--- src/rtl/udp_rx.sv ---
// UDP receive parser: strips the 8-byte header onto a valid/ready header port
// and forwards the payload through a single output register stage.
module udp_rx #(
  parameter int AXI_DATA_WIDTH = 8
) (
  input  logic                      i_clk,
  input  logic                      i_reset_n,
  input  logic [AXI_DATA_WIDTH-1:0] s_rx_axis_tdata,
  input  logic                      s_rx_axis_tvalid,
  input  logic                      s_rx_axis_tlast,
  output logic                      s_rx_axis_trdy,
  output logic                      m_udp_hdr_tvalid,
  input  logic                      m_udp_hdr_trdy,
  output logic [15:0]               m_udp_src_port,
  output logic [15:0]               m_udp_dst_port,
  output logic [15:0]               m_udp_length,
  output logic [15:0]               m_udp_checksum,
  output logic [AXI_DATA_WIDTH-1:0] m_rx_axis_tdata,
  output logic                      m_rx_axis_tvalid,
  output logic                      m_rx_axis_tlast,
  input  logic                      m_rx_axis_trdy,
  output logic                      o_hdr_err,
  output logic                      o_len_err
);

  generate
    if (AXI_DATA_WIDTH != 8) begin : g_width_check
      $error("udp_rx supports AXI_DATA_WIDTH = 8 only");
    end
  endgenerate

  typedef enum logic [0:0] {
    ST_HDR     = 1'b0,
    ST_PAYLOAD = 1'b1
  } state_t;

  state_t      state_r;
  logic [2:0]  hdr_cnt_r;
  logic [15:0] pay_cnt_r;
  logic [15:0] src_sh_r;
  logic [15:0] dst_sh_r;
  logic [15:0] len_sh_r;
  logic [7:0]  ck_hi_r;
  logic        run_r;
  logic        rdy_s;
  logic        acc_s;
  logic [15:0] pay_cnt_nxt_s;
  logic        len_bad_s;

  // Input ready and length check derived from the current parse position.
  always_comb begin
    rdy_s = 1'b0;
    case (state_r)
      ST_HDR: begin
        // Byte 7 publishes a header, so it waits for the header slot to free up.
        if (hdr_cnt_r == 3'd7) begin
          rdy_s = !m_udp_hdr_tvalid | m_udp_hdr_trdy;
        end else begin
          rdy_s = 1'b1;
        end
      end
      ST_PAYLOAD: rdy_s = !m_rx_axis_tvalid | m_rx_axis_trdy;
      default:    rdy_s = 1'b0;
    endcase
    pay_cnt_nxt_s = (pay_cnt_r == 16'hFFFF) ? 16'hFFFF : (pay_cnt_r + 16'd1);
    len_bad_s     = (pay_cnt_nxt_s == 16'hFFFF) | ((pay_cnt_nxt_s + 16'd8) != len_sh_r);
  end

  // run_r holds ready low in reset and for the first cycle after release.
  assign s_rx_axis_trdy = run_r & rdy_s;
  assign acc_s          = s_rx_axis_tvalid & s_rx_axis_trdy;

  // Parser state machine with all registered outputs.
  always_ff @(posedge i_clk or negedge i_reset_n) begin
    if (!i_reset_n) begin
      state_r          <= ST_HDR;
      hdr_cnt_r        <= 3'd0;
      pay_cnt_r        <= 16'd0;
      src_sh_r         <= 16'd0;
      dst_sh_r         <= 16'd0;
      len_sh_r         <= 16'd0;
      ck_hi_r          <= 8'd0;
      run_r            <= 1'b0;
      m_udp_hdr_tvalid <= 1'b0;
      m_udp_src_port   <= 16'd0;
      m_udp_dst_port   <= 16'd0;
      m_udp_length     <= 16'd0;
      m_udp_checksum   <= 16'd0;
      m_rx_axis_tdata  <= '0;
      m_rx_axis_tvalid <= 1'b0;
      m_rx_axis_tlast  <= 1'b0;
      o_hdr_err        <= 1'b0;
      o_len_err        <= 1'b0;
    end else begin
      run_r     <= 1'b1;
      o_hdr_err <= 1'b0;
      o_len_err <= 1'b0;
      if (m_udp_hdr_tvalid && m_udp_hdr_trdy) begin
        m_udp_hdr_tvalid <= 1'b0;
      end
      if (m_rx_axis_tvalid && m_rx_axis_trdy) begin
        m_rx_axis_tvalid <= 1'b0;
      end
      if (acc_s) begin
        case (state_r)
          ST_HDR: begin
            hdr_cnt_r <= hdr_cnt_r + 3'd1;
            case (hdr_cnt_r)
              3'd0: src_sh_r[15:8] <= s_rx_axis_tdata;
              3'd1: src_sh_r[7:0]  <= s_rx_axis_tdata;
              3'd2: dst_sh_r[15:8] <= s_rx_axis_tdata;
              3'd3: dst_sh_r[7:0]  <= s_rx_axis_tdata;
              3'd4: len_sh_r[15:8] <= s_rx_axis_tdata;
              3'd5: len_sh_r[7:0]  <= s_rx_axis_tdata;
              3'd6: ck_hi_r        <= s_rx_axis_tdata;
              3'd7: begin
                m_udp_src_port   <= src_sh_r;
                m_udp_dst_port   <= dst_sh_r;
                m_udp_length     <= len_sh_r;
                m_udp_checksum   <= {ck_hi_r, s_rx_axis_tdata};
                m_udp_hdr_tvalid <= 1'b1;
              end
              default: ;
            endcase
            if (s_rx_axis_tlast) begin
              hdr_cnt_r <= 3'd0;
              if (hdr_cnt_r == 3'd7) begin
                o_len_err <= (len_sh_r != 16'd8);
              end else begin
                o_hdr_err <= 1'b1;
              end
            end else if (hdr_cnt_r == 3'd7) begin
              state_r   <= ST_PAYLOAD;
              pay_cnt_r <= 16'd0;
            end
          end
          ST_PAYLOAD: begin
            m_rx_axis_tdata  <= s_rx_axis_tdata;
            m_rx_axis_tlast  <= s_rx_axis_tlast;
            m_rx_axis_tvalid <= 1'b1;
            pay_cnt_r        <= pay_cnt_nxt_s;
            if (s_rx_axis_tlast) begin
              state_r   <= ST_HDR;
              hdr_cnt_r <= 3'd0;
              o_len_err <= len_bad_s;
            end
          end
          default: state_r <= ST_HDR;
        endcase
      end
    end
  end

endmodule

--- config.mk ---
export PLATFORM = ihp-sg13g2
export DESIGN_NAME = udp_rx
export DESIGN_NICKNAME = d
export VERILOG_FILES = /design/src/rtl/udp_rx.sv
export SDC_FILE = /design/constraint.sdc
export NUM_CORES = 1
export LEC_CHECK = 0
export ABC_AREA = 1
export ABC_CLOCK_PERIOD_IN_PS = 3750
export BUFFER_PORTS_ARGS = -buffer_cell sg13g2_buf_2
export CAP_MARGIN = 20
export CORE_UTILIZATION = 59
export DETAILED_ROUTE_END_ITERATION = 12
export HOLD_SLACK_MARGIN = 0.15
export PLACE_DENSITY = 0.89
export REMOVE_ABC_BUFFERS = 1
export SKIP_LAST_GASP = 1
export SLEW_MARGIN = 15
export SYNTH_ARGS = -nofsm -noshare
export SYNTH_HDL_FRONTEND = slang
export SYNTH_SLANG_ARGS = --single-unit
--- constraint.sdc ---
create_clock -name i_clk -period 3.75 [get_ports i_clk]
set_input_delay 0.75 -clock i_clk [delete_from_list [all_inputs] [get_ports i_clk]]
set_output_delay 0.75 -clock i_clk [all_outputs]
set_load 0.02 [all_outputs]
==> metrics.txt, run 1 <==
# TYPE chip_impl_metric gauge
chip_impl_metric{name="drt-vias-per-instance",unit=""} 6.71
chip_impl_info{name="failed_checks",value="fanout limit"} 1
chip_impl_metric{name="first_global_vias",unit=""} 5642
chip_impl_metric{name="report.final.slew_viol_count",unit=""} 0
chip_impl_metric{name="dieWidth",unit="µm"} 179
chip_impl_metric{name="detail-route-antenna-nets",unit=""} 0
chip_impl_info{name="synth_comb_area_leader",value="simple AND/OR/NAND/NOR gates"} 1
chip_impl_metric{name="finalHoldWorstSlack",unit="ns"} 0.290
chip_impl_metric{name="netSwitchingFraction",unit=""} 0.249
chip_impl_metric{name="flow.area_growth_from_synthesis",unit="%"} 21.3
chip_impl_metric{name="synth.mux.area_fraction",unit=""} 0.0605
chip_impl_metric{name="remaining_drc_errors",unit=""} 0
chip_impl_metric{name="h-tree-depth",unit=""} 5
chip_impl_metric{name="fin_nets",unit=""} 875
chip_impl_info{name="mostFrequentLayoutCells",value="sg13g2_nand2_1, sg13g2_dfrbpq_1, sg13g2_o21ai_1"} 1
chip_impl_metric{name="p_total",unit="mW"} 6.37
chip_impl_info{name="hold_class",value="reg2reg"} 1
chip_impl_metric{name="grt_use_metal2",unit=""} 0.303
chip_impl_metric{name="synthDistinctLibCells",unit=""} 27
chip_impl_metric{name="antenna-diode-count",unit=""} 0
chip_impl_metric{name="antenna_found_initial",unit=""} 0
chip_impl_info{name="yosys.area.top_type",value="sg13g2_dfrbpq_1"} 1
chip_impl_metric{name="max_freq",unit="MHz"} 392
chip_impl_metric{name="seq_area_frac_synth",unit=""} 0.613
chip_impl_metric{name="cts_made_buffers",unit=""} 49
chip_impl_info{name="tritoncts",value="done"} 1
chip_impl_metric{name="synth_compound_gate_area_share",unit=""} 0.0923
chip_impl_metric{name="detail_route.iter0.violations",unit=""} 463
chip_impl_info{name="ys.flop_type",value="sg13g2_dfrbpq_1"} 1
chip_impl_metric{name="critPathMaxStageDelay",unit="ns"} 0.26
chip_impl_metric{name="maxCapViolations",unit=""} 0
chip_impl_metric{name="top_level_ports",unit=""} 92
chip_impl_info{name="worst_path_dominant_cell_family",value="simple AND/OR/NAND/NOR gates"} 1
chip_impl_metric{name="groute.usage.overall",unit=""} 0.114
chip_impl_metric{name="power.switching",unit="mW"} 1.59
chip_impl_metric{name="overall_die_area",unit="µm²"} 32200
chip_impl_info{name="gr-max-usage-layer",value="Metal2"} 1
chip_impl_metric{name="pwr-share-comb",unit=""} 0.188
chip_impl_metric{name="postCtsSetupBuffers",unit=""} 0
chip_impl_metric{name="p_int",unit="mW"} 4.78
chip_impl_metric{name="power.density_cell_area",unit="nW/µm²"} 426
chip_impl_metric{name="tightestPinTransition",unit="ns"} 0.276
chip_impl_metric{name="gp_congestion",unit=""} 0.502
chip_impl_metric{name="synth_simple_gate_area_share",unit=""} 0.168
chip_impl_metric{name="num_vias",unit=""} 5801
chip_impl_metric{name="post_synth_xor_area_fraction",unit=""} 0.0212
chip_impl_metric{name="tritoncts_num_sinks",unit=""} 154
chip_impl_metric{name="dp_hpwl",unit="µm"} 17900
chip_impl_info{name="type_of_element_launching_the_critical_path",value="flop"} 1
chip_impl_metric{name="path_max_fanout",unit=""} 7
chip_impl_metric{name="netlist_instances",unit=""} 679
chip_impl_metric{name="tapCellCount",unit=""} 0
chip_impl_metric{name="core.rowCount",unit=""} 37
chip_impl_metric{name="resized_gates_after_cts",unit=""} 0
chip_impl_metric{name="drt_pre_antenna_iters",unit=""} 5
chip_impl_metric{name="total_of_hold_buffers_inserted_after_clock_tree_synthesis",unit=""} 0
chip_impl_info{name="post_synth_main_area_contributors",value="sg13g2_dfrbpq_1, sg13g2_nand2_1, sg13g2_o21ai_1, sg13g2_mux2_1, sg13g2_inv_1"} 1
chip_impl_metric{name="global_route.usage.metal3",unit=""} 0.162
chip_impl_metric{name="layout_worst_path_cycle_share",unit=""} 0.680
chip_impl_metric{name="syn-cell-area",unit="µm²"} 12300
chip_impl_metric{name="final_critical_path_setup_slack",unit="ns"} 1.20
chip_impl_metric{name="cts.path.max_buffers",unit=""} 3
chip_impl_metric{name="fp.coreArea",unit="µm²"} 20100
chip_impl_info{name="setup.worst_path.end_class",value="flop"} 1
chip_impl_info{name="status",value="finished with violations"} 1
chip_impl_metric{name="share_clk_of_total_power",unit=""} 0.291
chip_impl_metric{name="clock_latency_reported_for_the_late_side_of_the_worst_skew_pair",unit="ns"} 0.37
chip_impl_metric{name="dpl_worst_slack",unit="ns"} 1.31
chip_impl_metric{name="critPathRequiredTime",unit="ns"} 3.99
chip_impl_metric{name="cts.reportedPaths.clkPinSlew",unit="ns"} 0.03
chip_impl_metric{name="grt_first_pass_wirelength",unit="µm"} 41600
chip_impl_metric{name="buffers_inverters_on_critical_path",unit=""} 1
chip_impl_info{name="layout_commonest_cell",value="sg13g2_nand2_1"} 1
chip_impl_metric{name="final.min_clock_period",unit="ns"} 2.55
chip_impl_metric{name="timing.final.setup_violations",unit=""} 0
chip_impl_metric{name="synth_seq_cells",unit=""} 154
chip_impl_metric{name="placement.io_buffers",unit=""} 91
chip_impl_metric{name="ir_worst_vdd",unit="mV"} 8.55
chip_impl_metric{name="floorplan.die.height",unit="µm"} 179
chip_impl_info{name="crit_path_frequent_cell",value="sg13g2_nand3_1"} 1
chip_impl_info{name="grt_setup_unrepaired",value="no"} 1
chip_impl_metric{name="synth.yosys.warnings",unit=""} 1
chip_impl_metric{name="wl_per_cell",unit="µm"} 31.3
chip_impl_info{name="cpMaxStageDelayCell",value="sg13g2_dfrbpq_1"} 1
chip_impl_info{name="crit_type",value="reg2reg"} 1
chip_impl_info{name="critical_path.cell_chain",value="nand2_2 -> nor3_2 -> nand4_1 -> nor3_2 -> nand3_1 -> nor3_2 -> nand3_1 -> buf_1 -> o21ai_1 -> nand2_2 -> nor2_2 -> nand3_1 -> nand2_1 -> nand2_1 -> nand2_2 -> nor2_2 -> nand3_1 -> nand2_1 -> a21oi_2"} 1
chip_impl_metric{name="initial_core_util",unit=""} 0.611
chip_impl_metric{name="synth_area_per_cell",unit="µm²"} 18.1
chip_impl_info{name="ctsRootBufferMaster",value="sg13g2_buf_8"} 1
chip_impl_metric{name="grt_start_max_net_pins",unit=""} 17
chip_impl_metric{name="drv_fanout",unit=""} 1
chip_impl_metric{name="fin_setup_tns",unit="ns"} 0
chip_impl_metric{name="fraction_of_final_layout_cells_sized_beyond_drive_strength_1",unit=""} 0.186
chip_impl_metric{name="share_seq_of_total_power",unit=""} 0.522
chip_impl_metric{name="use_metal4",unit=""} 0.00645
chip_impl_metric{name="post-synth-top-area-fraction",unit=""} 0.613
chip_impl_metric{name="drt_wl_total",unit="µm"} 27100
chip_impl_metric{name="cellLeakagePower",unit="nW"} 457
chip_impl_metric{name="finClkSkew",unit="ns"} 0.00847
chip_impl_metric{name="max_slew_margin",unit=""} 0.890
chip_impl_metric{name="grt_overflow",unit=""} 0
chip_impl_metric{name="final_hold_viol_count",unit=""} 0
chip_impl_metric{name="worst_ep_arrival_time",unit="ns"} 2.79
-- cell type report --
class                           count  area, µm²
Clock inverter                      6       32.7
Inverter                           57        310
Sequential cell                   154       7540
Fill cell                         760       5210
Multi-Input combinational cell    439       4210
Tie cell                            1       7.26
Clock buffer                       49       1500
Timing Repair Buffer              159       1320
-- through the flow --
stage	std cells	util	area [µm²]
floorplan	651	-	12100
global placement	810	0.665	13400
detailed placement	810	0.665	13400
CTS	865	0.741	14900
global route	865	0.741	14900
finish	865	0.741	14900
-- cells by family (layout without fill, tap and decap cells) --
group                  count (synthesis)  after routing
multiplexers                          41             41
buffers and inverters                 85            271
flip-flops                           154            154
other                                  1              1
XOR/XNOR                              18             18
AND/OR/NAND/NOR                      256            256
AO/OA/AOI/OAI                        124            124
-- path summary, 6_finish.rpt --
kind | start | endpoint | slack, ns | cells past startpoint
worst max-delay path | pay_cnt_r[0] | o_len_err | 1.20 | 19
worst min-delay path | m_udp_length[12] | m_udp_length[12] | 0.29 | 2
worst max register to register | pay_cnt_r[0] | o_len_err | 1.20 | 19
worst min register to register | m_udp_length[12] | m_udp_length[12] | 0.29 | 2
max in group asynchronous | i_reset_n | m_udp_dst_port[12] | 2.25 | 5
min in group asynchronous | i_reset_n | m_udp_checksum[14] | 0.59 | 1
-- power by group through the flow --
stage	Combinational [mW]	Clock [mW]	Sequential, mW
3_3_place_gp	1.08	0	3.29
3_5_place_dp	1.13	0	3.32
5_1_grt	1.30	1.93	3.36
6_report	1.19	1.85	3.32
4_1_cts	1.19	1.85	3.32
2_1_floorplan	0.609	0	3.37
-- sequential cells by signal, indices dropped and copies added (netlist names), 3 cells and up --
name / flops
ck_hi_r: 8
dst_sh_r: 16
hdr_cnt_r: 3
len_sh_r: 16
m_rx_axis_tdata: 8
m_udp_checksum: 16
m_udp_dst_port: 16
m_udp_length: 16
m_udp_src_port: 16
pay_cnt_r: 16
src_sh_r: 16
-- layer usage --
metal	vias up	wire length, µm
Metal1	2724	-
Metal2	2747	14300
Metal3	326	10900
Metal4	4	1950
Metal5	-	13
-- cell usage after synthesis (5+ instances only) --
| cell type | count |
|---|---|
| sg13g2_nand2_1 | 160 |
| sg13g2_dfrbpq_1 | 154 |
| sg13g2_o21ai_1 | 108 |
| sg13g2_inv_1 | 57 |
| sg13g2_mux2_1 | 41 |
| sg13g2_nor2_1 | 34 |
| sg13g2_buf_1 | 23 |
| sg13g2_nand3_1 | 19 |
| sg13g2_xnor2_1 | 18 |
| sg13g2_a21oi_1 | 14 |
| sg13g2_nand2b_1 | 7 |
| sg13g2_nand4_1 | 7 |
| sg13g2_nor3_2 | 7 |
| sg13g2_nor2_2 | 5 |
-- worst reg2reg max path: cells and delay by family (launching register included) --
kind | cells | stage delay [ns]
AO/OA/AOI/OAI | 2 | 0.22
buffers and inverters | 1 | 0.17
flip-flops | 1 | 0.26
AND/OR/NAND/NOR | 16 | 1.79
Power figures use the tool's default switching activity.
==> run 2, diff against run 1 <==
ABC_CLOCK_PERIOD_IN_PS = 2300   (was 3750)
CORE_UTILIZATION = 52   (was 59)
PLACE_DENSITY = 0.83   (was 0.89)
clock period = 2.3 ns   (was 3.75 ns; I/O delays follow)
==> metrics.txt, run 2 (synthesized netlist as in run 1, its figures left out) <==
# TYPE chip_impl_metric gauge
chip_impl_metric{name="core.rowCount",unit=""} 40
chip_impl_metric{name="netSwitchingFraction",unit=""} 0.234
chip_impl_metric{name="grt_start_max_net_pins",unit=""} 17
chip_impl_info{name="tritoncts",value="done"} 1
chip_impl_metric{name="fin_nets",unit=""} 908
chip_impl_metric{name="dieWidth",unit="µm"} 189
chip_impl_metric{name="report.final.slew_viol_count",unit=""} 0
chip_impl_metric{name="layout_worst_path_cycle_share",unit=""} 0.971
chip_impl_metric{name="critPathMaxStageDelay",unit="ns"} 0.20
chip_impl_metric{name="seq_area",unit="µm²"} 7550
chip_impl_info{name="mostFrequentLayoutCells",value="sg13g2_nand2_1, sg13g2_dfrbpq_1, sg13g2_o21ai_1"} 1
chip_impl_metric{name="dpl_worst_slack",unit="ns"} -0.0200
chip_impl_info{name="failed_checks",value="fanout limit"} 1
chip_impl_metric{name="final.min_clock_period",unit="ns"} 2.23
chip_impl_info{name="worst_path_dominant_cell_family",value="simple AND/OR/NAND/NOR gates"} 1
chip_impl_metric{name="cts_made_buffers",unit=""} 49
chip_impl_metric{name="filler_cell_count",unit=""} 1095
chip_impl_metric{name="drt-vias-per-instance",unit=""} 5.96
chip_impl_metric{name="power.switching",unit="mW"} 2.38
chip_impl_metric{name="pwr-share-comb",unit=""} 0.183
chip_impl_info{name="layout_commonest_cell",value="sg13g2_nand2_1"} 1
chip_impl_metric{name="flow.area_growth_from_synthesis",unit="%"} 23.6
chip_impl_metric{name="antenna_found_initial",unit=""} 0
chip_impl_metric{name="final_util",unit=""} 0.657
chip_impl_metric{name="overall_die_area",unit="µm²"} 35700
chip_impl_info{name="status",value="finished with violations"} 1
chip_impl_info{name="crit_type",value="reg2reg"} 1
chip_impl_metric{name="buffers_inverters_on_critical_path",unit=""} 2
chip_impl_metric{name="fraction_of_final_layout_cells_sized_beyond_drive_strength_1",unit=""} 0.194
chip_impl_metric{name="antenna-diode-count",unit=""} 0
chip_impl_info{name="type_of_element_launching_the_critical_path",value="flop"} 1
chip_impl_metric{name="clock_latency_reported_for_the_late_side_of_the_worst_skew_pair",unit="ns"} 0.37
chip_impl_metric{name="hold-path-cell-count",unit=""} 2
chip_impl_metric{name="regToRegSetupSlack",unit="ns"} 0.07
chip_impl_metric{name="cellLeakagePower",unit="nW"} 608
chip_impl_metric{name="area_of_the_multi_input_gates",unit="µm²"} 4220
chip_impl_metric{name="dp_hpwl",unit="µm"} 17300
chip_impl_metric{name="grt_overflow",unit=""} 0
chip_impl_info{name="hold_class",value="in2reg"} 1
chip_impl_metric{name="final_design_area_no_fill",unit="µm²"} 15200
chip_impl_metric{name="max_slew_margin",unit=""} 0.855
chip_impl_metric{name="final_hold_viol_count",unit=""} 0
chip_impl_metric{name="share_clk_of_total_power",unit=""} 0.290
chip_impl_metric{name="maxCapViolations",unit=""} 0
chip_impl_metric{name="tritoncts_num_sinks",unit=""} 154
chip_impl_info{name="critical_path.cell_chain",value="nand2_2 -> nor3_2 -> nand4_1 -> nor3_2 -> nand3_1 -> nor3_2 -> nand3_1 -> buf_4 -> o21ai_1 -> nand2_2 -> nor2_2 -> nand3_1 -> buf_2 -> nor2_2 -> nor2b_1 -> nor3_2 -> nand3_1 -> nand2_1 -> a21oi_2"} 1
chip_impl_metric{name="finalHoldWorstSlack",unit="ns"} 0.243
chip_impl_metric{name="share_seq_of_total_power",unit=""} 0.527
chip_impl_metric{name="cts.path.max_buffers",unit=""} 3
chip_impl_metric{name="detail-route-antenna-nets",unit=""} 0
chip_impl_metric{name="gp_congestion",unit=""} 0.512
chip_impl_metric{name="cts.reportedPaths.clkPinSlew",unit="ns"} 0.03
chip_impl_metric{name="placement.io_buffers",unit=""} 91
chip_impl_metric{name="groute.usage.overall",unit=""} 0.0885
chip_impl_metric{name="grt_first_pass_wirelength",unit="µm"} 36700
chip_impl_metric{name="num_vias",unit=""} 5353
chip_impl_metric{name="tapCellCount",unit=""} 0
chip_impl_info{name="cpMaxStageDelayCell",value="sg13g2_dfrbpq_2"} 1
chip_impl_metric{name="max_freq",unit="MHz"} 448
chip_impl_metric{name="wl_per_cell",unit="µm"} 25.9
chip_impl_metric{name="power.density_cell_area",unit="nW/µm²"} 670
chip_impl_metric{name="detail_route.iter0.violations",unit=""} 248
chip_impl_metric{name="drv_fanout",unit=""} 1
chip_impl_metric{name="drt_pre_antenna_iters",unit=""} 4
chip_impl_info{name="ctsRootBufferMaster",value="sg13g2_buf_8"} 1
chip_impl_info{name="regToRegEndpoint",value="o_len_err"} 1
chip_impl_info{name="timing.hold.worst_endpoint",value="m_rx_axis_tvalid"} 1
chip_impl_metric{name="tightestPinTransition",unit="ns"} 0.365
chip_impl_metric{name="first_global_vias",unit=""} 5463
chip_impl_metric{name="fp.coreArea",unit="µm²"} 23200
chip_impl_metric{name="finClkSkew",unit="ns"} 0.0103
chip_impl_metric{name="timing.final.setup_violations",unit=""} 0
chip_impl_metric{name="worst_ep_arrival_time",unit="ns"} 2.49
chip_impl_info{name="critical_path.reg2reg.startpoint",value="pay_cnt_r[1]"} 1
chip_impl_metric{name="p_int",unit="mW"} 7.81
chip_impl_metric{name="crit_cells",unit=""} 19
chip_impl_metric{name="p_total",unit="mW"} 10.2
chip_impl_metric{name="initial_core_util",unit=""} 0.531
chip_impl_metric{name="drt_wl_total",unit="µm"} 23300
chip_impl_info{name="setup.worst_path.end_class",value="flop"} 1
chip_impl_metric{name="h-tree-depth",unit=""} 5
chip_impl_metric{name="worst-r2r-cell-count",unit=""} 19
chip_impl_metric{name="floorplan.die.height",unit="µm"} 189
chip_impl_metric{name="critPathRequiredTime",unit="ns"} 2.55
chip_impl_metric{name="final_critical_path_setup_slack",unit="ns"} 0.0670
chip_impl_info{name="source_of_the_worst_hold_timing_path",value="m_rx_axis_trdy"} 1
chip_impl_metric{name="top_level_ports",unit=""} 92
chip_impl_metric{name="path_max_fanout",unit=""} 6
chip_impl_metric{name="ir_worst_vdd",unit="mV"} 10.8
chip_impl_metric{name="dpl_cell_area",unit="µm²"} 13500
chip_impl_metric{name="remaining_drc_errors",unit=""} 0
run 2: cell types whose count changed in the layout (fill, tap and decap cells not counted), sizes merged:
| cell | change |
|---|---|
| buf | +33 |
run 2: worst register-to-register path: stages (launching register included):
cell and delay, ns:
sg13g2_dfrbpq_2 0.20, sg13g2_nand2_2 0.06, sg13g2_nor3_2 0.12, sg13g2_nand4_1 0.17
sg13g2_nor3_2 0.15, sg13g2_nand3_1 0.14, sg13g2_nor3_2 0.13, sg13g2_nand3_1 0.11
sg13g2_buf_4 0.10, sg13g2_o21ai_1 0.08, sg13g2_nand2_2 0.11, sg13g2_nor2_2 0.13
sg13g2_nand3_1 0.15, sg13g2_buf_2 0.12, sg13g2_nor2_2 0.04, sg13g2_nor2b_1 0.05
sg13g2_nor3_2 0.09, sg13g2_nand3_1 0.08, sg13g2_nand2_1 0.06, sg13g2_a21oi_2 0.05
run 2: how the worst max path moves through the flow:
stage | from | end | slack, ns
after detailed placement | pay_cnt_r[1] | o_len_err | -0.02
final | pay_cnt_r[1] | o_len_err | 0.07
after floorplan | m_rx_axis_trdy | m_udp_checksum[0] | -0.67
after CTS | pay_cnt_r[1] | o_len_err | 0.008
after global routing | pay_cnt_r[0] | o_len_err | -0.07
after global placement | pay_cnt_r[1] | o_len_err | 0.15
run 2: routing by layer:
metal,global-route usage,wire length (µm),vias to the layer above
Metal1,-,-,2781
Metal2,0.229,12600,2461
Metal4,0.000501,724,0
Metal3,0.135,9940,111
Metal5,0,0,-
run 2: final cells by class:
cell class,count,area share
tie cells,1,0.000477
flip-flops and latches,154,0.496
inverters,57,0.0205
clock inverters,6,0.00215
repair buffers,192,0.104
multi-input cells,439,0.278
clock buffers,49,0.0989
run 2: timing repair:
action,in CTS,in global routing
setup buffers,0,17
gates resized for setup,0,9
hold buffers,0,0
endpoints found under the setup margin,0,1
run 2: through the flow:
step / TNS, ns / cells
finish: 0 / 898
global route: -0.0742 / 898
CTS: 0 / 881
detailed placement: -0.0200 / 826
global placement: 0 / 826
floorplan: -43.23 / 651
run 2: power by group through the flow:
stage               logic (mW)  registers [mW]  clock network, mW
floorplan                0.993            5.49                  0
global placement          1.79            5.38                  0
detailed placement        1.84            5.39                  0
CTS                       1.85            5.38               2.97
global route              2.07            5.46               3.10
finish                    1.86            5.37               2.96
==> run 3, diff against run 2 <==
==> constraint.sdc (replaced) <==
create_clock -name i_clk -period 2.3 [get_ports i_clk]
set_input_delay 0.23 -clock i_clk [delete_from_list [all_inputs] [get_ports i_clk]]
set_output_delay 0.23 -clock i_clk [all_outputs]
set_load 0.02 [all_outputs]
==> metrics.txt, run 3 (synthesized netlist as in run 1, its figures left out) <==
# TYPE chip_impl_metric gauge
chip_impl_info{name="setup.worst_path.start",value="pay_cnt_r[1]"} 1
chip_impl_metric{name="first_global_vias",unit=""} 5532
chip_impl_metric{name="cts.path.max_buffers",unit=""} 3
chip_impl_metric{name="groute.usage.overall",unit=""} 0.0886
chip_impl_info{name="regToRegEndpoint",value="o_len_err"} 1
chip_impl_metric{name="ir_worst_vdd",unit="mV"} 12.3
chip_impl_metric{name="drt_pre_antenna_iters",unit=""} 4
chip_impl_info{name="crit_type",value="reg2reg"} 1
chip_impl_metric{name="grt_first_pass_wirelength",unit="µm"} 36500
chip_impl_metric{name="power.switching",unit="mW"} 2.41
chip_impl_info{name="critical_path.reg2reg.startpoint",value="pay_cnt_r[1]"} 1
chip_impl_metric{name="initial_core_util",unit=""} 0.531
chip_impl_metric{name="dp_hpwl",unit="µm"} 17000
chip_impl_info{name="status",value="finished with violations"} 1
chip_impl_metric{name="top_level_ports",unit=""} 92
chip_impl_metric{name="p_int",unit="mW"} 7.82
chip_impl_metric{name="max_freq",unit="MHz"} 429
chip_impl_metric{name="maxCapViolations",unit=""} 0
chip_impl_metric{name="fp.coreArea",unit="µm²"} 23200
chip_impl_metric{name="clock_latency_reported_for_the_late_side_of_the_worst_skew_pair",unit="ns"} 0.37
chip_impl_metric{name="path_max_fanout",unit=""} 4
chip_impl_metric{name="tritoncts_num_sinks",unit=""} 154
chip_impl_info{name="type_of_element_launching_the_critical_path",value="flop"} 1
chip_impl_info{name="grt_setup_unrepaired",value="yes"} 1
chip_impl_metric{name="worst-r2r-cell-count",unit=""} 18
chip_impl_metric{name="grt_overflow",unit=""} 0
chip_impl_metric{name="final_critical_path_setup_slack",unit="ns"} -0.0286
chip_impl_metric{name="report.final.slew_viol_count",unit=""} 0
chip_impl_info{name="ctsRootBufferMaster",value="sg13g2_buf_8"} 1
chip_impl_metric{name="pwr-share-comb",unit=""} 0.184
chip_impl_metric{name="overall_die_area",unit="µm²"} 35700
chip_impl_metric{name="crit_cells",unit=""} 18
chip_impl_info{name="tritoncts",value="done"} 1
chip_impl_metric{name="fraction_of_final_layout_cells_sized_beyond_drive_strength_1",unit=""} 0.196
chip_impl_metric{name="num_vias",unit=""} 5352
chip_impl_metric{name="floorplan.die.height",unit="µm"} 189
chip_impl_metric{name="critPathMaxStageDelay",unit="ns"} 0.21
chip_impl_metric{name="timing.final.setup_violations",unit=""} 1
chip_impl_metric{name="core.rowCount",unit=""} 40
chip_impl_metric{name="layout_worst_path_cycle_share",unit=""} 1.01
chip_impl_metric{name="critPathRequiredTime",unit="ns"} 2.55
chip_impl_info{name="critical_path.cell_chain",value="nand2_2 -> nor3_2 -> nand4_1 -> nor3_2 -> nand3_1 -> nor3_2 -> nand3_1 -> buf_1 -> o21ai_1 -> buf_1 -> nand2_1 -> nor2_1 -> nand2_1 -> xnor2_1 -> nor3_2 -> nand3_1 -> nand2_1 -> a21oi_2"} 1
chip_impl_metric{name="antenna-diode-count",unit=""} 0
chip_impl_info{name="cpMaxStageDelayCell",value="sg13g2_nand4_1"} 1
chip_impl_metric{name="dpl_worst_slack",unit="ns"} 0.00937
chip_impl_metric{name="cts_made_buffers",unit=""} 49
chip_impl_metric{name="final.min_clock_period",unit="ns"} 2.33
chip_impl_metric{name="buffers_inverters_on_critical_path",unit=""} 2
chip_impl_metric{name="share_seq_of_total_power",unit=""} 0.525
chip_impl_metric{name="max_slew_margin",unit=""} 0.867
chip_impl_metric{name="drt_wl_total",unit="µm"} 23400
chip_impl_metric{name="finClkSkew",unit="ns"} 0.00838
chip_impl_metric{name="wl_per_cell",unit="µm"} 26.1
chip_impl_info{name="mostFrequentLayoutCells",value="sg13g2_nand2_1, sg13g2_dfrbpq_1, sg13g2_o21ai_1"} 1
chip_impl_metric{name="netSwitchingFraction",unit=""} 0.235
chip_impl_metric{name="dieWidth",unit="µm"} 189
chip_impl_info{name="layout_commonest_cell",value="sg13g2_nand2_1"} 1
chip_impl_info{name="setup.worst_path.end_class",value="flop"} 1
chip_impl_metric{name="drt-vias-per-instance",unit=""} 5.95
chip_impl_info{name="crit_path_frequent_cell",value="sg13g2_nor3_2"} 1
chip_impl_metric{name="final_hold_viol_count",unit=""} 0
chip_impl_metric{name="cellLeakagePower",unit="nW"} 613
chip_impl_info{name="worst_path_dominant_cell_family",value="simple AND/OR/NAND/NOR gates"} 1
chip_impl_metric{name="detail_route.iter0.violations",unit=""} 250
chip_impl_metric{name="drv_fanout",unit=""} 1
chip_impl_info{name="hold_class",value="in2reg"} 1
chip_impl_metric{name="finalHoldWorstSlack",unit="ns"} 0.200
chip_impl_metric{name="regToRegSetupSlack",unit="ns"} -0.03
chip_impl_metric{name="fin_nets",unit=""} 909
chip_impl_metric{name="antenna_found_initial",unit=""} 0
chip_impl_metric{name="tapCellCount",unit=""} 0
chip_impl_metric{name="gp_congestion",unit=""} 0.515
chip_impl_metric{name="flow.area_growth_from_synthesis",unit="%"} 24.7
chip_impl_metric{name="share_clk_of_total_power",unit=""} 0.291
chip_impl_metric{name="detail-route-antenna-nets",unit=""} 0
chip_impl_metric{name="power.density_cell_area",unit="nW/µm²"} 667
chip_impl_metric{name="worst_ep_arrival_time",unit="ns"} 2.58
chip_impl_metric{name="placement.io_buffers",unit=""} 91
chip_impl_info{name="failed_checks",value="fanout limit, setup timing"} 1
chip_impl_metric{name="tightestPinTransition",unit="ns"} 0.333
chip_impl_metric{name="h-tree-depth",unit=""} 5
chip_impl_metric{name="cts.reportedPaths.clkPinSlew",unit="ns"} 0.03
chip_impl_info{name="timing.critical_path.to",value="o_len_err"} 1
chip_impl_metric{name="grt_start_max_net_pins",unit=""} 17
chip_impl_metric{name="remaining_drc_errors",unit=""} 0
-- run 3: changes by cell type in the layout (fill, tap and decap cells not counted), moves of 3 or more --
cell and delta:
sg13g2_buf_1 -11, sg13g2_dlygate4sd3_1 +11, sg13g2_nand2_1 +3, sg13g2_nand2_2 -3
-- run 3: per-stage QoR --
| stage | TNS, ns | instance area [µm²] | instances | utilization | power, mW |
|---|---|---|---|---|---|
| after floorplan | -32.24 | 12100 | 651 | - | 6.49 |
| after global placement | 0 | 13500 | 823 | 0.584 | 7.16 |
| after detailed placement | 0 | 13500 | 823 | 0.584 | 7.22 |
| after CTS | 0 | 15300 | 891 | 0.659 | 10.2 |
| after global routing | -0.176 | 15300 | 899 | 0.663 | 10.7 |
| final | -0.0286 | 15300 | 899 | 0.663 | 10.2 |
-- run 3: final cells by class --
cell class / count / area (µm²)
clock buffers: 49 / 1500
clock inverters: 6 / 32.7
fillers: 1036 / 7810
inverters: 57 / 312
multi-input cells: 439 / 4220
flip-flops and latches: 154 / 7550
tie cells: 1 / 7.26
repair buffers: 193 / 1720
-- run 3: metal layers --
metal   up-vias  wire length, µm  global-route usage
Metal3       73            10100               0.139
Metal5        -                0                   0
Metal4        0              535                   0
Metal2     2495            12800               0.225
Metal1     2784                -                   -
-- run 3: worst min path at each step --
stage	from	end	slack (ns)	cells after the start
finish	s_rx_axis_tvalid	hdr_cnt_r[0]	0.20	5
global route	i_reset_n	m_udp_src_port[7]	0.23	2
CTS	s_rx_axis_tvalid	hdr_cnt_r[0]	0.18	5
detailed placement	m_udp_length[8]	m_udp_length[8]	0.28	2
global placement	src_sh_r[6]	src_sh_r[6]	0.28	2
floorplan	ck_hi_r[0]	ck_hi_r[0]	0.27	2
-- run 3: what timing repair did --
| action | 4_1_cts | 5_1_grt |
|---|---|---|
| endpoints found under the hold margin | 17 | 0 |
| pin swaps | 1 | 12 |
| setup endpoints to repair | 1 | 1 |
| resized for setup | 0 | 9 |
| hold buffers | 11 | 0 |
| setup buffers | 2 | 8 |
-- run 3: power by group through the flow --
stage / clock network (mW) / logic (mW) / registers [mW]
6_report: 2.97 / 1.88 / 5.37
5_1_grt: 3.11 / 2.08 / 5.45
4_1_cts: 2.99 / 1.87 / 5.38
3_5_place_dp: 0 / 1.83 / 5.39
3_3_place_gp: 0 / 1.79 / 5.37
2_1_floorplan: 0 / 0.993 / 5.49
-- run 3: worst reg2reg max path, stage by stage (launching register included) --
cell and delay [ns]:
sg13g2_dfrbpq_2 0.20, sg13g2_nand2_2 0.06, sg13g2_nor3_2 0.11, sg13g2_nand4_1 0.21, sg13g2_nor3_2 0.17, sg13g2_nand3_1 0.15, sg13g2_nor3_2 0.12, sg13g2_nand3_1 0.15
sg13g2_buf_1 0.11, sg13g2_o21ai_1 0.10, sg13g2_buf_1 0.13, sg13g2_nand2_1 0.06, sg13g2_nor2_1 0.10, sg13g2_nand2_1 0.07, sg13g2_xnor2_1 0.13, sg13g2_nor3_2 0.13
sg13g2_nand3_1 0.10, sg13g2_nand2_1 0.06, sg13g2_a21oi_2 0.05
